**config.mk**
```make
export PLATFORM = asap7
export DESIGN_NAME = seq_detect_param
export DESIGN_NICKNAME = d
export VERILOG_FILES = /design/src/rtl/seq_detect_param.sv
export SDC_FILE = /design/constraint.sdc
export NUM_CORES = 1
export LEC_CHECK = 0
export ABC_AREA = 0
export BUFFER_PORTS_ARGS = -buffer_cell BUFx2_ASAP7_75t_R
export CORE_UTILIZATION = 25
export CORNER = WC
export DETAILED_ROUTE_END_ITERATION = 16
export PLACE_DENSITY = 0.55
export SYNTH_ARGS = -nofsm -noshare
export SYNTH_HDL_FRONTEND = slang
export SYNTH_SLANG_ARGS = --single-unit
```
**constraint.sdc**
```tcl
# times in ps, capacitances in fF
create_clock -name clk -period 393 [get_ports clk]
set_input_delay 58.95 -clock clk [delete_from_list [all_inputs] [get_ports clk]]
set_output_delay 58.95 -clock clk [all_outputs]
set_load 5 [all_outputs]
```
**src/rtl/seq_detect_param.sv**
```systemverilog
// ---------------------------------------------------------------------------
// seq_detect_param
//
// Purpose:
//   Serial pattern detector. It shifts accepted bits into a history window and
//   pulses dout for one cycle when the last PAT_LEN accepted bits equal
//   PATTERN. The first bit received is compared against bit PAT_LEN-1.
//   Detection can overlap or not, set by OVERLAP. A saturating counter tracks
//   the number of matches.
//
// Parameters:
//   PAT_LEN   pattern length in bits (2..16)
//   PATTERN   target sequence; MSB is the first bit received
//   OVERLAP   1 = a suffix of a match may begin the next one; 0 = fresh bits
//   CNT_W     width of the match counter (1..32)
//
// Ports:
//   clk        in   rising-edge clock for all state
//   reset      in   synchronous, active-low reset
//   din        in   serial data bit
//   din_valid  in   din is consumed only on edges where this is high
//   clear      in   synchronous soft clear, active-high; drops that cycle's bit
//   dout       out  registered one-cycle match pulse
//   match_cnt  out  matches since reset/clear, saturating at all-ones
//   cnt_sat    out  high while match_cnt is all-ones
// ---------------------------------------------------------------------------
module seq_detect_param #(
    parameter int                 PAT_LEN = 4,
    parameter logic [PAT_LEN-1:0] PATTERN = 4'b1011,
    parameter int                 OVERLAP = 1,
    parameter int                 CNT_W   = 8
) (
    input  logic             clk,
    input  logic             reset,
    input  logic             din,
    input  logic             din_valid,
    input  logic             clear,
    output logic             dout,
    output logic [CNT_W-1:0] match_cnt,
    output logic             cnt_sat
);

    // The fill count must be able to represent 0..PAT_LEN inclusive.
    localparam int                FILL_W    = $clog2(PAT_LEN + 1);
    localparam logic [FILL_W-1:0] FILL_FULL = FILL_W'(PAT_LEN);

    logic [PAT_LEN-1:0] r_hist;
    logic [FILL_W-1:0]  r_fill;
    logic               r_dout;
    logic [CNT_W-1:0]   r_cnt;

    logic [PAT_LEN-1:0] w_window;
    logic [FILL_W-1:0]  w_fill_n;
    logic               w_hit;
    logic               w_cnt_full;

    always_comb begin
        w_window   = {r_hist[PAT_LEN-2:0], din};
        // The fill count saturates at PAT_LEN, so a long run of bits never wraps it.
        w_fill_n   = (r_fill == FILL_FULL) ? r_fill : r_fill + FILL_W'(1);
        // A window only counts once PAT_LEN real bits back it. Without this,
        // the zeroed history after reset could produce a false match.
        w_hit      = (w_fill_n == FILL_FULL) && (w_window == PATTERN);
        w_cnt_full = (r_cnt == {CNT_W{1'b1}});
    end

    always_ff @(posedge clk) begin
        if (!reset) begin
            r_hist <= '0;
            r_fill <= '0;
            r_dout <= 1'b0;
            r_cnt  <= '0;
        end else if (clear) begin
            r_hist <= '0;
            r_fill <= '0;
            r_dout <= 1'b0;
            r_cnt  <= '0;
        end else if (din_valid) begin
            r_hist <= w_window;
            r_dout <= w_hit;
            // In non-overlapping mode, a hit empties the window. The next match
            // then needs a full set of fresh bits.
            if (w_hit && (OVERLAP == 0))
                r_fill <= '0;
            else
                r_fill <= w_fill_n;
            if (w_hit && !w_cnt_full)
                r_cnt <= r_cnt + CNT_W'(1);
        end else begin
            // An idle cycle keeps partial progress and only drops the pulse.
            r_dout <= 1'b0;
        end
    end

    assign dout      = r_dout;
    assign match_cnt = r_cnt;
    assign cnt_sat   = w_cnt_full;

endmodule
```
## Yosys cells after proc, flatten, opt, wreduce, memory -nomap -nowiden

Cells that the tools add are included.

- Add/sub/neg operators: 2
- Equal/unequal tests: 4
- Muxes and demuxes: 1
- Bitwise gates (word level): 2
- Reductions and logical operators: 6

Operator list:

| kind | count |
|---|---|
| $add 8x1->8 const B | 1 |
| $eq 8x8->1 const B | 1 |
| $eq 3x3->1 const B | 2 |
| $eq 4x4->1 const B | 1 |
| $add 3x1->3 const B | 1 |
| $mux 3 | 1 |
| $reduce_or 3->1 | 1 |
| $logic_and 1x1->1 | 2 |
| $not 1->1 | 2 |
| $reduce_and 2->1 | 1 |
| $reduce_or 2->1 | 1 |
| $logic_not 1->1 | 1 |

- Register bits after elaboration: 15
- Input port bits: 5
- Output and inout bits: 10
- Word-level logic and storage cells: 19

## Logic depth before layout (Yosys ltp)

Gate-level depths: netlist of the first run.

- Word-level depth: 6
- Mapped depth: 6
- Gate-level depth less buffers: 5

## Worst setup path before layout of the first run

OpenSTA, ideal clock, no wires.

- Path type: register to register
- Start: reg r_cnt[1] (netlist: match_cnt[1])
- End: reg r_cnt[2] (netlist: match_cnt[2])
- Data arrival time: 354.9 ps
- Required time: 364.7 ps
- Path slack: 9.8 ps
- Cell stages (with the launch flop): 6
- Path through: DFFHQNx1 -> OR5x2 -> NOR2x2 -> OR3x2 -> OA21x2 -> OA21x2

- Cells in the longest elaborated chain, start to end: 4
- Elaborated cells on any way between the ends: 5

Ends and longest elaborated chain:

| element | line | text |
|---|---|---|
| start, declared | 50 | `logic [CNT_W-1:0] r_cnt;` |
| start signal, assigned | 88 | `r_cnt <= r_cnt + CNT_W'(1);` |
| $eq 8x8->1 | 64 | `w_cnt_full = (r_cnt == {CNT_W{1'b1}});` |
| net cnt_sat | 40 | `output logic cnt_sat` |
| $logic_not 1->1 | 87 | `if (w_hit && !w_cnt_full)` |
| $logic_and 1x1->1 | 87 |  |
| $reduce_and 2->1 (no line) | -- |  |

The timed path passes the listed nets, and every way through them passes these cells.
A chain may end at the register's enable or synchronous reset.

## Worst setup path after layout of the first run

- Start: reg r_cnt[0] (netlist: match_cnt[0])
- End: out cnt_sat

- Cells in the longest elaborated chain, start to end: 1

Ends and longest elaborated chain:

| element | line |
|---|---|
| $eq 8x8->1 | 64 |
| end, declared | 40 |

Every way passes these cells.

==> flow_summary.ini, run 1 <==
[status]
outcome = finished clean

[synthesis]
synth_compound_area_frac = 0.213
yosys.area_share.adder = 0
synth.top_cell.area_share = 0.407
synth.yosys.seq_area_share = 0.407
synth_xor_area_frac = 0.0149
ys_ff_latch = 15
avgSynthCellArea_sq_um = 0.124
synth_commonest_cells = INVx1, DFFHQNx1, AND3x1, OA21x2, BUFx2
synth_nets = 92
synthCells = 87
synthSimpleGateAreaFrac = 0.266
yosys_warnings = 1
synth.most_common_cell = INVx1
synth_area_leaders = DFFHQNx1, OA21x2, INVx1
netlist_area_sq_um = 10.7
synth_comb_area_leader = simple AND/OR/NAND/NOR gates
synth.distinct_cells = 21
yosysTopAreaCell = DFFHQNx1
synthFlopType = DFFHQNx1
async_flop_share = 0

[setup_path]
worst-setup-path-type = register to output pin
end_kind = output pin
slowest_stage = OR5x2
r2r-end = match_cnt[2]
critPathMaxFanout = 2
cp_data_required_time_ps = 334
crit_family = simple AND/OR/NAND/NOR gates
path_buf_inv = 1
worstPathArrival_ps = 309
rr_worst_depth = 6
slowest_delay_ps = 100
crit_path_start_kind = register
cp_cell_sequence = OR5x2, NOR2x2, BUFx4f
reg2reg_from = match_cnt[0]
r2r_slack_ps = 28

[route]
vias = 797
drc = 0
drt-wirelength-per-cell_um = 1.19
ant_nets = 0
drt_first_iter_violations = 9
drt_wl_total_um = 182
wl_m2_um = 78
m3RoutedLength_um = 83
wl_m4_um = 14
via_per_inst = 5.21
firstDrtPassIters = 2

[placement]
io_buffers = 14
dp_hpwl_um = 136
gp_congestion = 0.480

[sta]
min_period_ps = 368
tightestPinTransition_ps = 93.3
drv_slew = 0
fin_worst_skew_ps = 5.18
slew_headroom = 0.709
rsz0062_at_grt = no
period_share = 0.935
whs_ps = 31.8
setup_viol = 0
max_freq_mhz = 2720
setup-tns-final_ps = 0
hold_viol_final = 0

[clock_tree]
cts_hold_buf = 0
clock_path_buffers = 2
cts.sinks = 15
cts.root.buffer_cell = BUFx2
numCtsBuffers = 3
clkLatencyLatePin_ps = 65
clkSlewWorstSetupHoldPaths_ps = 45
htree_levels = 1
cts_tree = done

[power]
p_int_uw = 51.8
ir_drop_mv = 1.25
power_frac_comb = 0.051
power_frac_seq = 0.548
p_leak_uw = 0.174
power.switching_uw = 14.0
p_per_area_nw_per_um2 = 4810
pwr-share-clk = 0.400
swShare = 0.213

[grt]
grt_max_degree = 13
gr-total-overflow = 0
grt_pass1_wl_um = 312
grt_pass1_vias = 768
grt_usage = 0.0325

[hold_path]
worstHoldPathType = input port to register
hold-path-cell-count = 3
whs_endpoint = match_cnt[5]
min-delay-start = reset

[floorplan]
ios = 15
start_util = 0.267
die_w_um = 8.56
die_y_um = 8.56
die_area_sq_um = 73.2
core.rowCount = 23
fp.coreArea_sq_um = 40.2

[finish]
synthToLayoutAreaGrowth_pct = 27.7
antenna_cells = 0
fill_cells = 211
nNetsFinal = 113
drive_gt1_frac = 0.430

[flow_run]
max-cap-violations = 0
-- metal layers --
layer,vias to the layer above,part of all wire,global-route usage
M3,37,0.46,0.0619
M6,0,0,0
M5,0,0.027,0.0109
M4,7,0.077,0.0192
M7,-,0,0
M1,330,-,-
M2,423,0.43,0.0668
-- through the flow --
stage                     area (sq um)  power [uW]  setup WS, ps  utilization  cells
after floorplan                   10.7        40.4          9.78            -     87
after global placement            13.0        41.1          34.4        0.322    145
after detailed placement          13.0        41.1          28.8        0.322    145
after CTS                         13.7        66.9          21.2        0.341    153
after global routing              13.7        68.1          11.3        0.341    153
final                             13.7        66.0          25.4        0.341    153
-- cells in the final DEF (no fill, tap or decap) --
| cell type | netlist | layout |
|---|---|---|
| OR4x2 | 2 | 2 |
| OA21x2 | 7 | 7 |
| NOR2x2 | 1 | 1 |
| BUFx2 | 5 | 23 |
| OR5x2 | 2 | 2 |
| NAND2x1 | 4 | 4 |
| BUFx10 | 0 | 1 |
| AOI21x1 | 3 | 3 |
| NOR3x1 | 1 | 1 |
| OA211x2 | 4 | 4 |
| DFFHQNx1 | 15 | 15 |
| AO21x1 | 4 | 4 |
| AND5x1 | 1 | 1 |
| AND2x2 | 3 | 3 |
| INVx1 | 16 | 16 |
| AND3x1 | 7 | 7 |
| AOI211x1 | 1 | 1 |
| XNOR2x2 | 1 | 1 |
| OAI21x1 | 2 | 2 |
| BUFx4f | 0 | 1 |
| OR3x1 | 3 | 3 |
| OR3x2 | 1 | 1 |
| NOR2x1 | 4 | 4 |
-- power groups by stage --
stage                     Combinational (uW)  Clock (uW)  Sequential, uW
after detailed placement                3.39           0            37.7
after global placement                  3.36           0            37.7
after floorplan                         2.69           0            37.7
after global routing                    3.58        28.4            36.2
after CTS                               3.39        27.3            36.2
final                                   3.37        26.4            36.2
-- state kept, by name, indices dropped and copies added (netlist names) --
name       cells
match_cnt      8
r_fill         3
r_hist         3
dout           1
-- repair_timing --
item,in CTS,in global routing
setup buffers,4,0
setup endpoints to repair,1,0
resized for setup,2,0
endpoints found under the hold margin,0,0
-- how the worst max path moves through the flow --
stage | start | end | slack, ps | cells past startpoint
finish | match_cnt[0] | cnt_sat | 25 | 3
CTS | match_cnt[0] | cnt_sat | 21 | 3
global route | match_cnt[0] | cnt_sat | 11 | 3
global placement | match_cnt[4] | match_cnt[2] | 34 | 5
detailed placement | match_cnt[4] | match_cnt[2] | 29 | 5
floorplan | match_cnt[1] | match_cnt[2] | 10 | 5
-- cell type report --
cell class,instances,area [sq um],area share
Multi-Input combinational cell,51,5.31,0.387
Sequential cell,15,4.37,0.319
Timing Repair Buffer,21,1.57,0.115
Tap cell,46,1.34,0.0978
Inverter,16,0.700,0.0510
Clock buffer,4,0.423,0.0308
-- worst register-to-register path: stages, from the launching register on --
cell and delay [ps]:
DFFHQNx1 87, OR5x2 100, NOR2x2 21, BUFx2 43, OR3x2 39, OA21x2 31, OA21x2 30
-- cells by family after synthesis --
logic type             after synthesis
AO/OA/AOI/OAI                       21
AND/OR/NAND/NOR                     29
flip-flops                          15
buffers and inverters               21
XOR/XNOR                             1
(Power assumes the default switching activity.)
==> run 2: changes to the inputs <==
--- a/config.mk
+++ b/config.mk
@@ -6,7 +6,7 @@
 export NUM_CORES = 1
 export LEC_CHECK = 0
 export ABC_AREA = 0
-export BUFFER_PORTS_ARGS = -buffer_cell BUFx2_ASAP7_75t_R
+export BUFFER_PORTS_ARGS = -buffer_cell BUFx4_ASAP7_75t_R
 export CORE_UTILIZATION = 25
 export CORNER = WC
 export DETAILED_ROUTE_END_ITERATION = 16
==> run 2 against run 1 <==
First-iteration DRC count rose by 89%. Clock power fell by 27%. Final area rose by 1.8%. Worst hold slack improved by 13 ps. Fmax rose by 0.74%. Clock-buffer cell count did not move. Critical path depth did not move. Global-route usage fell by 0.058 points. Critical endpoint unchanged. Clock skew fell by 0.44 ps. Highest routed layer unchanged. Power fell by 10%. Core utilization rose by 0.62 points.
==> flow_summary.ini, run 2 (synthesis results as in run 1) <==
[grt]
grt_pass1_wl_um = 305
grt_pass1_vias = 737
grt_max_degree = 13
grt_usage = 0.0319
gr-total-overflow = 0

[route]
drt_first_iter_violations = 17
drt-wirelength-per-cell_um = 1.16
via_per_inst = 4.94
drt_wl_total_um = 178
firstDrtPassIters = 2
ant_nets = 0
vias = 756
drc = 0

[clock_tree]
cts.root.buffer_cell = BUFx2
cts_hold_buf = 0
cts.sinks = 15
numCtsBuffers = 3
clkLatencyLatePin_ps = 63
clock_path_buffers = 2
htree_levels = 1
cts_tree = done
clkSlewWorstSetupHoldPaths_ps = 43

[floorplan]
die_area_sq_um = 73.2
die_y_um = 8.56
ios = 15
fp.coreArea_sq_um = 40.2
die_w_um = 8.56
start_util = 0.267
core.rowCount = 23

[sta]
setup_viol = 0
max_freq_mhz = 2740
period_share = 0.928
hold_viol_final = 0
drv_slew = 0
tightestPinTransition_ps = 95.1
slew_headroom = 0.703
setup-tns-final_ps = 0
rsz0062_at_grt = no
min_period_ps = 365
fin_worst_skew_ps = 4.74

[finish]
fill_cells = 215
drive_gt1_frac = 0.430
synthToLayoutAreaGrowth_pct = 30.0
largest_reg_flops = 8
final_cell_mix = INVx1, DFFHQNx1, BUFx4
antenna_cells = 0
fin_util = 0.347
nNetsFinal = 113
fin_cells = 153
final_common_cell = INVx1

[setup_path]
worstPathArrival_ps = 306
critPathMaxFanout = 2
end_kind = output pin
worst-setup-path-type = register to output pin
cp_data_required_time_ps = 334
crit_path_start_kind = register

[flow_run]
max-cap-violations = 0

[power]
p_int_uw = 45.7
ir_drop_mv = 1.27
pwr-share-clk = 0.327
swShare = 0.226
p_leak_uw = 0.191
p_per_area_nw_per_um2 = 4250
power_frac_seq = 0.611
power.switching_uw = 13.4
power_frac_comb = 0.063

[hold_path]
worstHoldPathType = input port to register

[placement]
dp_hpwl_um = 137
gp_congestion = 0.462
io_buffers = 14
placed_cells = 145

[status]
outcome = finished clean
run 2: cell types whose count changed in the layout (fill, tap and decap cells not counted):
cell	change
BUFx10	-1
BUFx2	-12
BUFx4	+13
run 2: worst paths after layout:
kind / startpoint / endpoint / slack (ps) / depth (start not counted)
setup / recovery: match_cnt[0] / cnt_sat / 28 / 3
hold / removal: reset / match_cnt[5] / 45 / 3
setup reg to reg: match_cnt[0] / match_cnt[2] / 31 / 6
hold reg to reg: match_cnt[4] / match_cnt[4] / 100 / 2
run 2: cell type report:
| cell class | instances | area, sq um | share of cell area |
|---|---|---|---|
| multi-input combinational | 51 | 5.31 | 0.380 |
| timing repair buffer | 21 | 1.95 | 0.140 |
| tap | 46 | 1.34 | 0.0960 |
| clock buffer | 4 | 0.292 | 0.0209 |
| inverter | 16 | 0.700 | 0.0501 |
| sequential | 15 | 4.37 | 0.313 |
run 2: metal layers:
| layer | global-route usage | wire length [um] | vias to the layer above |
|---|---|---|---|
| M6 | 0 | 0 | 0 |
| M4 | 0.0192 | 12 | 7 |
| M5 | 0.00745 | 5 | 0 |
| M2 | 0.0682 | 81 | 390 |
| M1 | - | - | 330 |
| M3 | 0.0606 | 79 | 29 |
| M7 | 0 | 0 | - |
run 2: metrics by stage:
stage	total power [uW]	setup WS, ps	instance area [sq um]	hold slack [ps]
floorplan	40.4	9.78	10.7	76.4
global placement	41.4	34.0	13.4	82.0
detailed placement	41.4	28.7	13.4	83.5
CTS	60.0	2.39	13.9	43.6
global route	61.2	16.7	14.0	44.7
finish	59.3	28.1	14.0	45.2
run 2: worst max-delay path: stages (launching register included):
cell      delay (ps)
DFFHQNx1          88
OR5x2             98
NOR2x2            21
BUFx4f            35
run 2: power by group through the flow:
stage / combinational (uW) / clock, uW / sequential (uW)
2_1_floorplan: 2.69 / 0 / 37.7
3_3_place_gp: 3.68 / 0 / 37.7
3_5_place_dp: 3.74 / 0 / 37.7
4_1_cts: 3.75 / 20.1 / 36.2
5_1_grt: 3.94 / 21.1 / 36.2
6_report: 3.71 / 19.4 / 36.2
run 2: timing repair:
item	CTS	global route
setup buffers	3	1
pin swaps	1	1
resized for setup	1	0
gates cloned	0	0
setup endpoints to repair	1	1
==> run 3: changes to the inputs <==
--- a/config.mk
+++ b/config.mk
@@ -6,11 +6,14 @@
 export NUM_CORES = 1
 export LEC_CHECK = 0
 export ABC_AREA = 0
+export ABC_CLOCK_PERIOD_IN_PS = 393
 export BUFFER_PORTS_ARGS = -buffer_cell BUFx4_ASAP7_75t_R
+export CELL_PAD_IN_SITES_DETAIL_PLACEMENT = 1
+export CELL_PAD_IN_SITES_GLOBAL_PLACEMENT = 1
 export CORE_UTILIZATION = 25
 export CORNER = WC
 export DETAILED_ROUTE_END_ITERATION = 16
-export PLACE_DENSITY = 0.55
+export PLACE_DENSITY = 0.63
 export SYNTH_ARGS = -nofsm -noshare
 export SYNTH_HDL_FRONTEND = slang
 export SYNTH_SLANG_ARGS = --single-unit
==> run 3 against run 2 <==
Critical path depth unchanged. Worst hold slack got worse by 0.97 ps. Global-route usage increased by 0.24 points. Non-clock buffer count unchanged. Flip-flop and latch count unchanged. Cell count unchanged. Fmax decreased by 0.64%. Setup slack got worse by 2.4 ps. Via count increased by 1.7%. Wire length increased by 3.4%.
==> flow_summary.ini, run 3 (synthesis results as in run 1) <==
[status]
outcome = finished clean

[route]
firstDrtPassIters = 2
drt_first_iter_violations = 6
m3RoutedLength_um = 81
wl_m2_um = 85
vias = 769
drc = 0
drt-wirelength-per-cell_um = 1.20
drt_wl_total_um = 184
ant_nets = 0
via_per_inst = 5.03
wl_m4_um = 13

[setup_path]
critPathMaxFanout = 2
cp_data_required_time_ps = 334
worstPathArrival_ps = 308
slowest_delay_ps = 99
path_buf_inv = 1
crit_path_start_kind = register
worst-setup-path-type = register to output pin
end_kind = output pin
cp_cell_sequence = OR5x2, NOR2x2, BUFx4f
slowest_stage = OR5x2
crit_family = simple AND/OR/NAND/NOR gates

[power]
pwr-share-clk = 0.397
p_per_area_nw_per_um2 = 4690
power.switching_uw = 13.9
power_frac_seq = 0.547
p_leak_uw = 0.194
power_frac_comb = 0.056
p_int_uw = 52.1
power_uw = 66.2
swShare = 0.210
ir_drop_mv = 1.36

[finish]
register_area_sq_um = 4.37
antenna_cells = 0
synthToLayoutAreaGrowth_pct = 31.2
fill_cells = 245
nNetsFinal = 113
final_common_cell = INVx1
multi_input_area_sq_um = 5.31
final_cell_mix = INVx1, DFFHQNx1, BUFx4
drive_gt1_frac = 0.430
largest_reg_flops = 8

[clock_tree]
clkLatencyLatePin_ps = 65
numCtsBuffers = 3
htree_levels = 1
cts.root.buffer_cell = BUFx2
cts_tree = done
clock_path_buffers = 2
cts_hold_buf = 0
cts.sinks = 15
clkSlewWorstSetupHoldPaths_ps = 46

[grt]
grt_usage = 0.0343
grt_pass1_vias = 747
grt_pass1_wl_um = 327
grt_max_degree = 13
gr-total-overflow = 0

[sta]
fin_ws_ps = 25.7
setup-tns-final_ps = 0
min_period_ps = 367
fin_worst_skew_ps = 6.02
setup_viol = 0
whs_ps = 44.3
drv_slew = 0
max_freq_mhz = 2720
hold_viol_final = 0
period_share = 0.934
tightestPinTransition_ps = 93.9
slew_headroom = 0.707
rsz0062_at_grt = no

[floorplan]
start_util = 0.267
die_w_um = 8.56
die_area_sq_um = 73.2
die_y_um = 8.56
ios = 15
fp.coreArea_sq_um = 40.2
core.rowCount = 23

[placement]
io_buffers = 14
gp_congestion = 0.458
pre_cts_slack_ps = 28.3
dp_hpwl_um = 144

[flow_run]
max-cap-violations = 0

[hold_path]
worstHoldPathType = input port to register
==> run 3: through the flow <==
stage / utilization / instance area, sq um / std cells
global route: 0.350 / 14.1 / 153
CTS: 0.350 / 14.1 / 153
floorplan: - / 10.7 / 87
finish: 0.350 / 14.1 / 153
global placement: 0.332 / 13.4 / 145
detailed placement: 0.332 / 13.4 / 145
==> run 3: cell type report <==
| class | count | share of cell area |
|---|---|---|
| Sequential cell | 15 | 0.310 |
| Tap cell | 46 | 0.0951 |
| Multi-Input combinational cell | 51 | 0.376 |
| Inverter | 16 | 0.0496 |
| Timing Repair Buffer | 21 | 0.139 |
| Clock buffer | 4 | 0.0300 |
==> run 3: path summary, 6_finish.rpt <==
check / startpoint / end / slack (ps) / cells after the start
max: match_cnt[4] / cnt_sat / 26 / 3
min: reset / match_cnt[5] / 44 / 3
max reg2reg: match_cnt[4] / match_cnt[2] / 30 / 6
min reg2reg: match_cnt[4] / match_cnt[4] / 101 / 2
==> run 3: repair_timing <==
item,4_1_cts,5_1_grt
endpoints found under the setup margin,1,0
gates resized for setup,1,0
setup buffers,4,0
==> run 3: routing by layer <==
| layer | vias to the layer above | part of all wire | global-route usage |
|---|---|---|---|
| M3 | 23 | 0.44 | 0.0614 |
| M1 | 330 | - | - |
| M5 | 0 | 0.016 | 0.00859 |
| M2 | 410 | 0.46 | 0.0770 |
| M4 | 6 | 0.071 | 0.0208 |
| M7 | - | 0 | 0 |
| M6 | 0 | 0 | 0 |
==> run 3: worst register-to-register path, stage by stage, from the launching register on <==
cell,delay [ps]
DFFHQNx1,87
OR5x2,99
NOR2x2,22
BUFx2,43
OR3x2,38
OA21x2,31
OA21x2,30
==> run 3: power groups by stage <==
stage                     logic (uW)  registers [uW]  clock network, uW
after floorplan                 2.69            37.7                  0
after global placement          3.70            37.7                  0
after detailed placement        3.75            37.7                  0
after CTS                       3.76            36.2               27.1
after global routing            3.95            36.2               28.4
final                           3.71            36.2               26.3
